==> config.mk <==
export PLATFORM = asap7
export DESIGN_NAME = datapath_ctrl
export DESIGN_NICKNAME = d
export VERILOG_FILES = /design/src/rtl/ctrl_pkg.sv /design/src/rtl/instr_decoder.sv /design/src/rtl/datapath_ctrl.sv
export SDC_FILE = /design/constraint.sdc
export NUM_CORES = 1
export LEC_CHECK = 0
export ABC_AREA = 1
export BUFFER_PORTS_ARGS = -buffer_cell BUFx2_ASAP7_75t_R
export CORE_MARGIN = 1
export CORE_UTILIZATION = 45
export CORNER = TC
export CTS_CLUSTER_DIAMETER = 30
export DETAILED_ROUTE_END_ITERATION = 8
export GPL_ROUTABILITY_DRIVEN = 1
export HOLD_SLACK_MARGIN = 3.0
export PLACE_DENSITY = 0.77
export SLEW_MARGIN = 20
export SYNTH_ARGS = -nofsm -noshare
export SYNTH_HDL_FRONTEND = slang
export SYNTH_SLANG_ARGS = --single-unit
export TNS_END_PERCENT = 5
==> constraint.sdc <==
# times in ps, capacitances in fF
create_clock -name clk -period 180 [get_ports clk]
set_input_delay 36 -clock clk [delete_from_list [all_inputs] [get_ports clk]]
set_output_delay 36 -clock clk [all_outputs]
set_load 2 [all_outputs]
==> src/rtl/ctrl_pkg.sv <==
// ctrl_pkg: shared state encoding, opcode constants and instruction field positions for datapath_ctrl.
package ctrl_pkg;
    typedef enum logic [2:0] {
        S_IDLE, S_DECODE, S_LOAD_A, S_LOAD_B, S_EXEC, S_WB_REG, S_WB_IMM
    } state_t;
    localparam logic [2:0] OPC_MOV = 3'b110;
    localparam logic [2:0] OPC_ALU = 3'b101;
    localparam logic [1:0] MOV_REG = 2'b00;
    localparam logic [1:0] MOV_IMM = 2'b10;
    localparam logic [1:0] ALU_ADD = 2'b00;
    localparam logic [1:0] ALU_CMP = 2'b01;
    localparam logic [1:0] ALU_AND = 2'b10;
    localparam logic [1:0] ALU_MVN = 2'b11;
    localparam int OPC_LSB = 13;
    localparam int OP_LSB  = 11;
    localparam int RN_LSB  = 8;
    localparam int RD_LSB  = 5;
    localparam int SH_LSB  = 3;
    localparam int RM_LSB  = 0;
    function automatic logic [15:0] sext8(input logic [7:0] v);
        return {{8{v[7]}}, v};
    endfunction
endpackage

==> src/rtl/instr_decoder.sv <==
// instr_decoder: splits the latched instruction into register/shift/op fields, immediate and class flags.
module instr_decoder
    import ctrl_pkg::*;
(
    input  logic [15:0] i_instr,
    output logic [2:0]  o_rn,
    output logic [2:0]  o_rd,
    output logic [2:0]  o_rm,
    output logic [1:0]  o_sh,
    output logic [1:0]  o_op,
    output logic [15:0] o_imm,
    output logic        o_mov_imm,
    output logic        o_mov_reg,
    output logic        o_alu,
    output logic        o_cmp,
    output logic        o_mvn,
    output logic        o_legal
);
    logic [2:0] w_opc;
    assign w_opc     = i_instr[OPC_LSB +: 3];
    assign o_op      = i_instr[OP_LSB +: 2];
    assign o_rn      = i_instr[RN_LSB +: 3];
    assign o_rd      = i_instr[RD_LSB +: 3];
    assign o_sh      = i_instr[SH_LSB +: 2];
    assign o_rm      = i_instr[RM_LSB +: 3];
    assign o_imm     = sext8(i_instr[7:0]);
    assign o_mov_imm = w_opc == OPC_MOV && o_op == MOV_IMM;
    assign o_mov_reg = w_opc == OPC_MOV && o_op == MOV_REG;
    assign o_alu     = w_opc == OPC_ALU;
    assign o_cmp     = o_alu && o_op == ALU_CMP;
    assign o_mvn     = o_alu && o_op == ALU_MVN;
    assign o_legal   = o_mov_imm || o_mov_reg || o_alu;
endmodule

==> src/rtl/datapath_ctrl.sv <==
// datapath_ctrl: multicycle FSM sequencing register-file/ALU datapath strobes for one instruction per handshake.
module datapath_ctrl
    import ctrl_pkg::*;
(
    input  logic        clk,
    input  logic        reset,
    input  logic        start,
    input  logic [15:0] instr,
    output logic        ready,
    output logic        done,
    output logic        illegal,
    output logic [15:0] imm_out,
    output logic [2:0]  readnum,
    output logic [2:0]  writenum,
    output logic        write,
    output logic        loada,
    output logic        loadb,
    output logic        loadc,
    output logic        loads,
    output logic        asel,
    output logic        bsel,
    output logic        vsel,
    output logic [1:0]  shift,
    output logic [1:0]  ALUop
);
    state_t      r_state, w_next;
    logic [15:0] r_instr;
    logic [2:0]  w_rn, w_rd, w_rm;
    logic [1:0]  w_sh, w_op;
    logic [15:0] w_imm;
    logic        w_mov_imm, w_mov_reg, w_alu, w_cmp, w_mvn, w_legal;

    instr_decoder u_dec (
        .i_instr   (r_instr),
        .o_rn      (w_rn),
        .o_rd      (w_rd),
        .o_rm      (w_rm),
        .o_sh      (w_sh),
        .o_op      (w_op),
        .o_imm     (w_imm),
        .o_mov_imm (w_mov_imm),
        .o_mov_reg (w_mov_reg),
        .o_alu     (w_alu),
        .o_cmp     (w_cmp),
        .o_mvn     (w_mvn),
        .o_legal   (w_legal)
    );

    always_ff @(posedge clk) begin
        if (reset) begin
            r_state <= S_IDLE;
            r_instr <= '0;
        end else begin
            r_state <= w_next;
            if (r_state == S_IDLE && start) r_instr <= instr;
        end
    end

    always_comb begin
        w_next = S_IDLE;
        case (r_state)
            S_IDLE:   w_next = start ? S_DECODE : S_IDLE;
            S_DECODE: w_next = !w_legal ? S_IDLE : w_mov_imm ? S_WB_IMM :
                               (w_mov_reg || w_mvn) ? S_LOAD_B : S_LOAD_A;
            S_LOAD_A: w_next = S_LOAD_B;
            S_LOAD_B: w_next = S_EXEC;
            S_EXEC:   w_next = w_cmp ? S_IDLE : S_WB_REG;
            default:  w_next = S_IDLE;
        endcase
    end

    // Unary-style Moore decode: each output is a function of the current state and latched fields.
    always_comb begin
        ready    = r_state == S_IDLE;
        done     = r_state == S_WB_REG || r_state == S_WB_IMM || (r_state == S_EXEC && w_cmp);
        illegal  = r_state == S_DECODE && !w_legal;
        readnum  = r_state == S_LOAD_A ? w_rn : r_state == S_LOAD_B ? w_rm : 3'd0;
        writenum = r_state == S_WB_REG ? w_rd : r_state == S_WB_IMM ? w_rn : 3'd0;
        write    = r_state == S_WB_REG || r_state == S_WB_IMM;
        vsel     = r_state == S_WB_IMM;
        loada    = r_state == S_LOAD_A;
        loadb    = r_state == S_LOAD_B;
        shift    = r_state == S_EXEC ? w_sh : 2'b00;
        ALUop    = (r_state == S_EXEC && w_alu) ? w_op : 2'b00;
        asel     = r_state == S_EXEC && (w_mov_reg || w_mvn);
        bsel     = 1'b0;
        loadc    = r_state == S_EXEC && !w_cmp;
        loads    = r_state == S_EXEC && w_cmp;
    end

    assign imm_out = w_imm;
endmodule

Word level (Yosys, flattened, before mapping)

Cells that the tools add are included.

Register bits after elaboration: 19
Output and inout port bits: 37

Eq/ne operators: 11
Muxes and demuxes: 12
Reductions and logical operators: 19

Operator list:

| cell               | count |
|---|---|
| $mux 3             | 7 |
| $eq 3x3->1 const B | 5 |
| $pmux 3 s5         | 1 |
| $logic_and 1x1->1  | 10 |
| $eq 3x2->1 const B | 2 |
| $logic_or 1x1->1   | 5 |
| $eq 2x2->1 const B | 2 |
| $mux 2             | 2 |
| $eq 3x1->1 const B | 1 |
| $logic_not 3->1    | 1 |
| $eq 2x1->1 const B | 1 |
| $logic_not 1->1    | 2 |
| $logic_not 2->1    | 1 |
| $mux 1             | 2 |

Logic depth before layout (Yosys ltp)

Gate-level depths: netlist of run 1.

Depth in word-level cells: 7
Mapped depth: 6

Cells and area by module

A second synthesis of run 1 with hierarchy kept.

Cells, all modules: 185
Area, all modules: 22.322 um^2

Modules (own cells, without submodules):

| module        | times used | cells an instance | area each (um^2) | seq. area each (um^2) |
|---|---|---|---|---|
| datapath_ctrl | 1          | 140               | 18.487           | 5.540 |
| instr_decoder | 1          | 45                | 3.835            | 0.000 |

Least setup slack after synthesis of run 1

No wires, ideal clock.

Path kind: register to output
Start: register r_state[2]
End: output port write
Arrival time: 177.8 ps
Path slack: -33.8 ps
Cell stages (with the launch flop): 6
Buffers on the path: 1
Cell sequence: DFFHQNx1 INVx6 AND3x1 BUFx2 NOR2x1 INVx1

Cells in the longest elaborated chain, start to end: 2

Ends and longest elaborated chain:

| item                     | RTL line            | RTL |
|---|---|---|
| start: declaration       | datapath_ctrl.sv:26 | `state_t r_state, w_next;` |
| start signal: assignment | datapath_ctrl.sv:54 | `r_state <= w_next;` |
| $eq 3x3->1               | --                  |  |
| net vsel                 | datapath_ctrl.sv:22 | `output logic vsel,` |
| $logic_or 1x1->1         | datapath_ctrl.sv:79 | `write = r_state == S_WB_REG \|\| r_state == S_WB_IMM;` |
| end: declaration         | datapath_ctrl.sv:15 | `output logic write,` |

The timed path passes the listed nets, and every way through them passes these cells.

Worst setup path after layout of run 1

Start: register r_state[0]
End: output port ALUop[0]

Cells in the longest elaborated chain, start to end: 3

Ends and longest elaborated chain:

| item              | RTL line            | RTL |
|---|---|---|
| $eq 3x3->1        | datapath_ctrl.sv:84 | `ALUop = (r_state == S_EXEC && w_alu) ? w_op : 2'b00;` |
| $logic_and 1x1->1 | datapath_ctrl.sv:84 |  |
| $mux 2            | datapath_ctrl.sv:84 |  |
| end: declaration  | datapath_ctrl.sv:24 | `output logic [1:0] ALUop` |

Every way passes these cells.

==> out/metrics.cfg, run 1 <==
[run_status]
status=finished with violations
violations=negative setup slack

[placed_design]
place_hpwl_um=308.8
dpl_cell_area_um2=24.86
pre_cts_ws_ps=-42.61
place_congestion=0.4817
io_buffers=54

[grt]
grt.overflow.total=0
grt_max_degree=18
grt_pass1_wl_um=584
grt_usage_pct=6.505
grt_pass1_vias=1461

[synthesis]
synthXorXnorAreaFrac_pct=0
synth_top_area_share_pct=29.39
seq_area_frac_synth_pct=29.39
ys_types=23
synth.area.top_cells=DFFHQNx1 (29%), NOR2x1 (14%), NOR2x2 (10%)
synth_compound_area_share_pct=20.03
synth-seq-cells=19
synth_comb_area_leader=simple AND/OR/NAND/NOR gates
netlist_instances=163
avgSynthCellArea_um2=0.1157
syn_area_um2=18.85
synthAdderAreaFrac_pct=0
synthSimpleGateAreaFrac_pct=33.80
synth_area_leader_cell=DFFHQNx1
ys_warn_count=1
synth.net_count=182

[run]
drv.max_cap_violation_count=0

[worst_setup_path]
worstPathCellList=NAND2x2, BUFx3, OR3x1, NOR2x1, BUFx3
cp.arrival_ps=231
path_class=register to output port
crit_path_start=r_state[0]
cp_max_fo=3
critPathSlowestCell=DFFHQNx1
cp-start-kind=register
r2r_start=r_state[1]
critPathRequiredTime_ps=144
slowest_delay_ps=74
crit_path_end_kind=output port
crit_top_cell=BUFx3

[detailed_routing]
viasPerCell=5.196
wl_m2_um=122
wl_per_cell_um=1.299
route.detailed.drc=0
ant_nets=0
m3WireLength_um=171
highest_layer=M5
drt-total-wl_um=352
num_vias=1408
drt-pass1-iter-count=1
dr_wl_m4_um=33
drtIter0Drc=0

[final_layout]
finish.utilization_pct=66.02
areaGrowthSynthToFinish_pct=39.75
fin_nets=245
drive_gt1_share_pct=60.00
diodes=0
stdcell_area_um2=26.35
fillers=226

[die]
die_h_um=8.472
die_area_um2=71.77
die_width_um=8.472
start_util_pct=47.24
core_um2=39.91
num_rows=23
pin_count=56

[sta]
relSlewSlack_pct=81.22
tightest_slew_ps=60.09
hold_slack_ps=7.923
finalCritPeriodShare_pct=148.3
rsz0062_at_grt=yes
setup_viol=50
finClkSkew_ps=4.137
fin_setup_tns_ps=-2493
fmax_ghz=3.747
worst_slack_ps=-86.89
final_max_slew_viol_count=0
hold_viol=0
fin_crit_ps=266.9

[clock_tree]
cts_tree=built
cts.htree.levels=1
cts-root-buf=BUFx2
cts_hold_buffers=0
cts.sinks=19
cts_buffers=3
clk_latency_ps=46
ctsLongestPathBuffers=2
clk_pin_slew_worst_paths_ps=34

[min_path]
min_path_type=input pin to register
worstHoldStart=instr[2]

[power_and_ir_drop]
power_density_nw_per_um2=12500
leakagePower_uw=0.02756
ir_drop_mv=4.289

==> cells in the final DEF, fill, tap and decap left out, types with 7 or more instances in the layout <==
master    count
AO21x2       12
BUFx2        32
BUFx3        46
BUFx6f        9
DFFHQNx1     18
INVx1        16
NAND2x1       7
NOR2x1       29
NOR2x2       15
==> area by class of cell <==
class                   instances  area, um2  area share [%]
multi-input cells              96      10.48           39.79
repair buffers                 84      7.450           28.28
flip-flops and latches         19      5.555           21.08
well taps                      46      1.341           5.091
inverters                      21      1.050           3.984
clock buffers                   4     0.4228           1.605
tie cells                       1    0.04374          0.1660
==> Yosys cell counts, drive strengths merged <==
master  count
OA21        1
NOR2       44
AOI21       5
OR3         1
AO22        6
NAND2       9
DFFHQN     19
INV        21
AND2        2
NAND3       1
AO21       17
AND3        5
AOI211      1
OAI21       3
OA211       1
BUF        26
TIELO       1
==> power by group <==
group	switching, uW	internal [uW]
Sequential	7.48	136
Combinational	53.0	53.3
Clock	38.8	40.5
==> worst max-delay path: cells and delay by family, from the launching register on <==
kind,cells,cell delay [ps]
flops,1,74
simple gates,3,68
buf+inv,2,42
==> per-stage QoR <==
step	total power [uW]	instances
finish	329.4	271
floorplan	222.4	163
detailed placement	248.1	265
global route	339.8	271
global placement	247.4	265
CTS	329.2	271
==> cell families (layout without fill, tap and decap cells) <==
| kind of cell | count (synthesis) | count (layout) |
|---|---|---|
| AOI/OAI and AO/OA | 34 | 34 |
| other | 1 | 1 |
| and+or+nand+nor | 62 | 62 |
| DFF | 19 | 19 |
| buffers and inverters | 47 | 109 |
==> what timing repair did <==
item / CTS / global route
setup buffers: 2 / 0
resized for setup: 33 / 4
pin swaps: 10 / 5
gates cloned: 0 / 0
setup endpoints to repair: 55 / 55
==> metal layers <==
layer,vias up,global-route usage (%)
M1,612,-
M2,681,12.05
M3,80,13.57
M4,35,2.501
M5,0,3.750
M6,0,0
M7,-,0
==> sequential cells by signal, summed over array words and instances, names as in the netlist <==
register and cells:
r_state 3, r_instr 16
==> path summary, 6_finish.rpt <==
kind	end	slack (ps)	cells past startpoint
setup reg to reg	r_instr[11]	-46	7
setup / recovery	ALUop[0]	-87	5
hold reg to reg	r_instr[1]	65	2
hold / removal	r_instr[2]	8	3
No activity file was read; power rests on OpenSTA's default activity.
==> run 2: changes to the inputs <==
--- a/config.mk
+++ b/config.mk
@@ -8,15 +8,18 @@
 export ABC_AREA = 1
 export BUFFER_PORTS_ARGS = -buffer_cell BUFx2_ASAP7_75t_R
 export CORE_MARGIN = 1
-export CORE_UTILIZATION = 45
+export CORE_UTILIZATION = 47
 export CORNER = TC
 export CTS_CLUSTER_DIAMETER = 30
 export DETAILED_ROUTE_END_ITERATION = 8
 export GPL_ROUTABILITY_DRIVEN = 1
 export HOLD_SLACK_MARGIN = 3.0
-export PLACE_DENSITY = 0.77
+export PLACE_DENSITY = 0.78
+export SKIP_LAST_GASP = 1
 export SLEW_MARGIN = 20
 export SYNTH_ARGS = -nofsm -noshare
 export SYNTH_HDL_FRONTEND = slang
+export SYNTH_HIERARCHICAL = 1
+export SYNTH_MINIMUM_KEEP_SIZE = 0
 export SYNTH_SLANG_ARGS = --single-unit
 export TNS_END_PERCENT = 5
==> out/metrics.cfg, run 2 <==
[clock_tree]
cts_hold_buffers=0
cts_buffers=3
cts-root-buf=BUFx2
ctsLongestPathBuffers=2
cts_tree=built
cts.sinks=19
cts.htree.levels=1
clk_pin_slew_worst_paths_ps=35
clk_latency_ps=47

[power_and_ir_drop]
power_frac_seq_pct=43.9
leakagePower_uw=0.02810
comb_power_share_pct=29.7
intPower_uw=210.1
switchingPower_uw=96.51
total_power_uw=306.6
switching_share_pct=31.47
p_clk_share_pct=26.5
ir_drop_mv=3.509
power_density_nw_per_um2=10790

[die]
die_width_um=8.891
die_area_um2=79.05
die_h_um=8.891
num_rows=25
pin_count=56
core_um2=46.29
start_util_pct=48.22

[synthesis]
synth.net_count=204
synth_flop_cell=DFFHQNx1
yosysMostFrequentCell=BUFx2
ys_warn_count=33
netlist_instances=185
synthTopCellsByCount=BUFx2 (34), INVx1 (22), AOI21x1 (19), DFFHQNx1 (19), NAND3x1 (18)
avgSynthCellArea_um2=0.1207
synth_area_leader_cell=DFFHQNx1
synth-seq-cells=19
async_flop_share_pct=0
seq_area_frac_synth_pct=24.82
synth_top_area_share_pct=24.82
synth.area.top_cells=DFFHQNx1 (25%), NAND3x1 (13%), BUFx2 (11%)
ys_types=28
syn_area_um2=22.32

[placed_design]
io_buffers=54
place_hpwl_um=342.4
dp_cells=285
place_congestion=0.5106

[sta]
final_max_slew_viol_count=0
finalCritPeriodShare_pct=154.7
relSlewSlack_pct=77.47
tightest_slew_ps=72.09
hold_slack_ps=7.303
hold_viol=0
worst_slack_ps=-98.51
fin_crit_ps=278.5
fmax_ghz=3.591
finClkSkew_ps=3.841
setup_viol=55
fin_setup_tns_ps=-2583
rsz0062_at_grt=yes

[detailed_routing]
m3WireLength_um=176
viasPerCell=5.334
drt-total-wl_um=390
wl_per_cell_um=1.345
drtIter0Drc=27
ant_nets=0
dr_wl_m4_um=37
highest_layer=M5
route.detailed.drc=0
drt-pass1-iter-count=3
num_vias=1547
wl_m2_um=147

[run_status]
status=finished with violations
violations=negative setup slack

[final_layout]
fin_cells=290
mostFrequentLayoutCell=BUFx2
reg_top3=r_instr (16), r_state (3)
drive_gt1_share_pct=46.67
fin_nets=260
largest_register_ffs=16
diodes=0
finish.utilization_pct=61.39
fillers=239
layout_common_cells=BUFx2 (53), BUFx3 (33), INVx1 (22)
multi_input_area_um2=11.94
areaGrowthSynthToFinish_pct=27.30
top_register=r_instr
regArea_um2=5.540

[worst_setup_path]
cp.arrival_ps=243
worstPathCellList=INVx1, AND3x1, BUFx3, AO22x1, BUFx3
cp_max_fo=4
slowest_delay_ps=75
path_delay_family=flip-flops
path_buf_inv=3
critPathSlowestCell=DFFHQNx1
crit_path_end_kind=output port
critPathRequiredTime_ps=144
crit_top_cell=BUFx3
path_class=register to output port
cp-start-kind=register

[grt]
grt_max_degree=17
grt_pass1_wl_um=633
grt.overflow.total=0
grt_usage_pct=6.369
grt_pass1_vias=1547

[run]
drv.max_cap_violation_count=0

[min_path]
min_path_type=input pin to register

-- run 2: layout make-up --
| cell class | instances | area share, % |
|---|---|---|
| multi-input cells | 98 | 42.02 |
| flip-flops and latches | 19 | 19.50 |
| well taps | 50 | 5.131 |
| repair buffers | 90 | 26.58 |
| tie cells | 1 | 0.1539 |
| inverters | 28 | 5.131 |
| clock buffers | 4 | 1.488 |
-- run 2: worst register-to-register path, stage delays in order (launching register included) --
cell      delay [ps]
DFFHQNx1          59
BUFx6f            24
INVx6              9
BUFx6f            18
NOR2x2            28
BUFx6f            32
NAND3x1           14
AOI21x1           12
-- run 2: worst paths after layout --
check | startpoint | to | slack (ps) | cells past startpoint
worst max-delay path | r_state[1] | writenum[0] | -99 | 5
worst min register to register | r_instr[4] | r_instr[4] | 65 | 3
worst min-delay path | reset | r_instr[6] | 7 | 2
worst max register to register | r_state[2] | r_instr[10] | -30 | 7
-- run 2: cell families after synthesis --
logic type             share of synthesized area [%]
AND/OR/NAND/NOR                                29.98
buffers and inverters                          21.55
flip-flops                                     24.82
other                                         0.1960
AO/OA/AOI/OAI                                  23.45
-- run 2: what timing repair did --
action,in CTS,in global routing
setup buffers,1,0
resized for setup,4,1
setup endpoints to repair,55,55
pin swaps,3,3
endpoints found under the hold margin,0,0
-- run 2: metrics by stage --
step,setup slack (ps),instance area (um2)
finish,-98.51,28.42
CTS,-98.93,28.40
floorplan,-44.01,22.32
detailed placement,-43.77,27.77
global placement,-42.10,27.77
global route,-108.6,28.42
-- run 2: per-layer routing --
metal / global-route usage [%] / vias to the layer above
M4: 2.590 / 31
M1: - / 670
M3: 12.45 / 77
M7: 0 / -
M6: 0 / 0
M2: 12.79 / 769
M5: 3.322 / 0
-- run 2: power by group through the flow --
stage	clock (uW)	combinational, uW	sequential [uW]
after floorplan	0	72.1	140
after CTS	81.3	92.0	135
after global routing	84.6	95.4	135
after global placement	0	90.9	140
final	81.2	91.0	135
after detailed placement	0	91.7	140
==> run 3: changes to the inputs <==
--- a/config.mk
+++ b/config.mk
@@ -14,7 +14,8 @@
 export DETAILED_ROUTE_END_ITERATION = 8
 export GPL_ROUTABILITY_DRIVEN = 1
 export HOLD_SLACK_MARGIN = 3.0
-export PLACE_DENSITY = 0.78
+export PLACE_DENSITY = 0.88
+export RECOVER_POWER = 25
 export SKIP_LAST_GASP = 1
 export SLEW_MARGIN = 20
 export SYNTH_ARGS = -nofsm -noshare
==> out/metrics.cfg, run 3 (synthesis results as in run 2) <==
[sta]
finalCritPeriodShare_pct=154.9
tightest_slew_ps=71.09
setup_viol=54
final_max_slew_viol_count=0
rsz0062_at_grt=yes
fmax_ghz=3.586
relSlewSlack_pct=77.78
fin_setup_tns_ps=-2559
fin_crit_ps=278.8
finClkSkew_ps=3.173
hold_viol=0
worst_slack_ps=-98.85

[worst_setup_path]
cp-start-kind=register
worstPathCellList=INVx1, AND3x1, BUFx3, AO22x1, BUFx3
path_buf_inv=3
path_class=register to output port
path_delay_family=flip-flops
slowest_delay_ps=75
cp_max_fo=4
cp.arrival_ps=243
crit_path_end_kind=output port
crit_top_cell=BUFx3
critPathSlowestCell=DFFHQNx1
critPathRequiredTime_ps=144

[final_layout]
stdcell_area_um2=27.92
fillers=253
drive_gt1_share_pct=46.41
areaGrowthSynthToFinish_pct=25.08
mostFrequentLayoutCell=BUFx2
layout_common_cells=BUFx2 (54), BUFx3 (32), INVx1 (21)
diodes=0
top_register=r_instr
reg_top3=r_instr (16), r_state (3)
largest_register_ffs=16
fin_nets=257
finish.utilization_pct=60.32

[grt]
use_m3_pct=13.35
grt_usage_pct=6.551
grt_pass1_vias=1573
grt.overflow.total=0
m2_usage_pct=12.94
top_usage_layer=M3
use_m4_pct=2.960
grt_pass1_wl_um=664
grt_max_degree=17

[clock_tree]
cts_tree=built
cts_buffers=3
cts.sinks=19
clk_latency_ps=46
clk_pin_slew_worst_paths_ps=33
cts.htree.levels=1
cts_hold_buffers=0
ctsLongestPathBuffers=2
cts-root-buf=BUFx2

[placed_design]
io_buffers=54
place_congestion=0.5051
pre_cts_ws_ps=-44.90
place_hpwl_um=352.8
dpl_cell_area_um2=27.45

[detailed_routing]
viasPerCell=5.564
drt-pass1-iter-count=3
route.detailed.drc=0
num_vias=1597
drtIter0Drc=34
drt-total-wl_um=400
ant_nets=0
wl_per_cell_um=1.394

[die]
core_um2=46.29
die_width_um=8.891
pin_count=56
die_area_um2=79.05
start_util_pct=48.22
num_rows=25
die_h_um=8.891

[min_path]
min_path_type=input pin to register

[power_and_ir_drop]
ir_drop_mv=2.445
power_density_nw_per_um2=10210
leakagePower_uw=0.02714

[run_status]
violations=negative setup slack
status=finished with violations

[run]
drv.max_cap_violation_count=0

[run 3: layer usage]
metal	share of wire (%)	vias up	routed length, um
M4	11	32	43
M2	35	804	140
M5	6.0	0	24
M3	48	96	191
M6	0	0	0
M7	0	-	0
M1	-	665	-
[run 3: layout make-up]
| class | instances | area (um2) | share of cell area, % |
|---|---|---|---|
| multi-input combinational | 98 | 11.94 | 42.77 |
| timing repair buffer | 87 | 7.173 | 25.69 |
| sequential | 19 | 5.540 | 19.84 |
| inverter | 28 | 1.473 | 5.274 |
| tap | 50 | 1.458 | 5.222 |
| clock buffer | 4 | 0.2916 | 1.044 |
| tie | 1 | 0.04374 | 0.1567 |
[run 3: worst reg2reg max path, stage delays in order, from the launching register on]
cell	delay, ps
DFFHQNx1	59
BUFx6f	24
INVx6	10
BUFx6f	17
NOR2x2	25
BUFx3	38
NAND3x1	16
AOI21x1	13
[run 3: stage by stage]
step	power, uW	cells	hold WS, ps
finish	285.2	287	7.058
detailed placement	229.6	282	62.79
global route	294.1	287	5.151
global placement	227.9	282	62.52
floorplan	212.3	185	47.90
CTS	286.4	286	7.070
[run 3: what timing repair did]
item / CTS / global route
setup buffers: 0 / 1
pin swaps: 3 / 4
gates resized for setup: 2 / 4
hold endpoints to repair: 0 / 0
endpoints found under the setup margin: 54 / 55
[run 3: where the power goes]
group / internal (uW) / switching (uW) / leakage [uW] / total (uW)
Combinational: 35.3 / 53.4 / 0.0226 / 88.7
Sequential: 133 / 2.39 / 0.00425 / 135
Clock: 22.7 / 38.9 / 0.000273 / 61.6
Total: 191 / 94.6 / 0.0271 / 285
[run 3: final timing paths]
| path | from | end | slack [ps] | cells past startpoint |
|---|---|---|---|---|
| min | reset | r_instr[12] | 7 | 2 |
| max reg2reg | r_state[2] | r_instr[9] | -35 | 7 |
| max | r_state[1] | writenum[1] | -99 | 5 |
| min reg2reg | r_instr[6] | r_instr[6] | 65 | 3 |
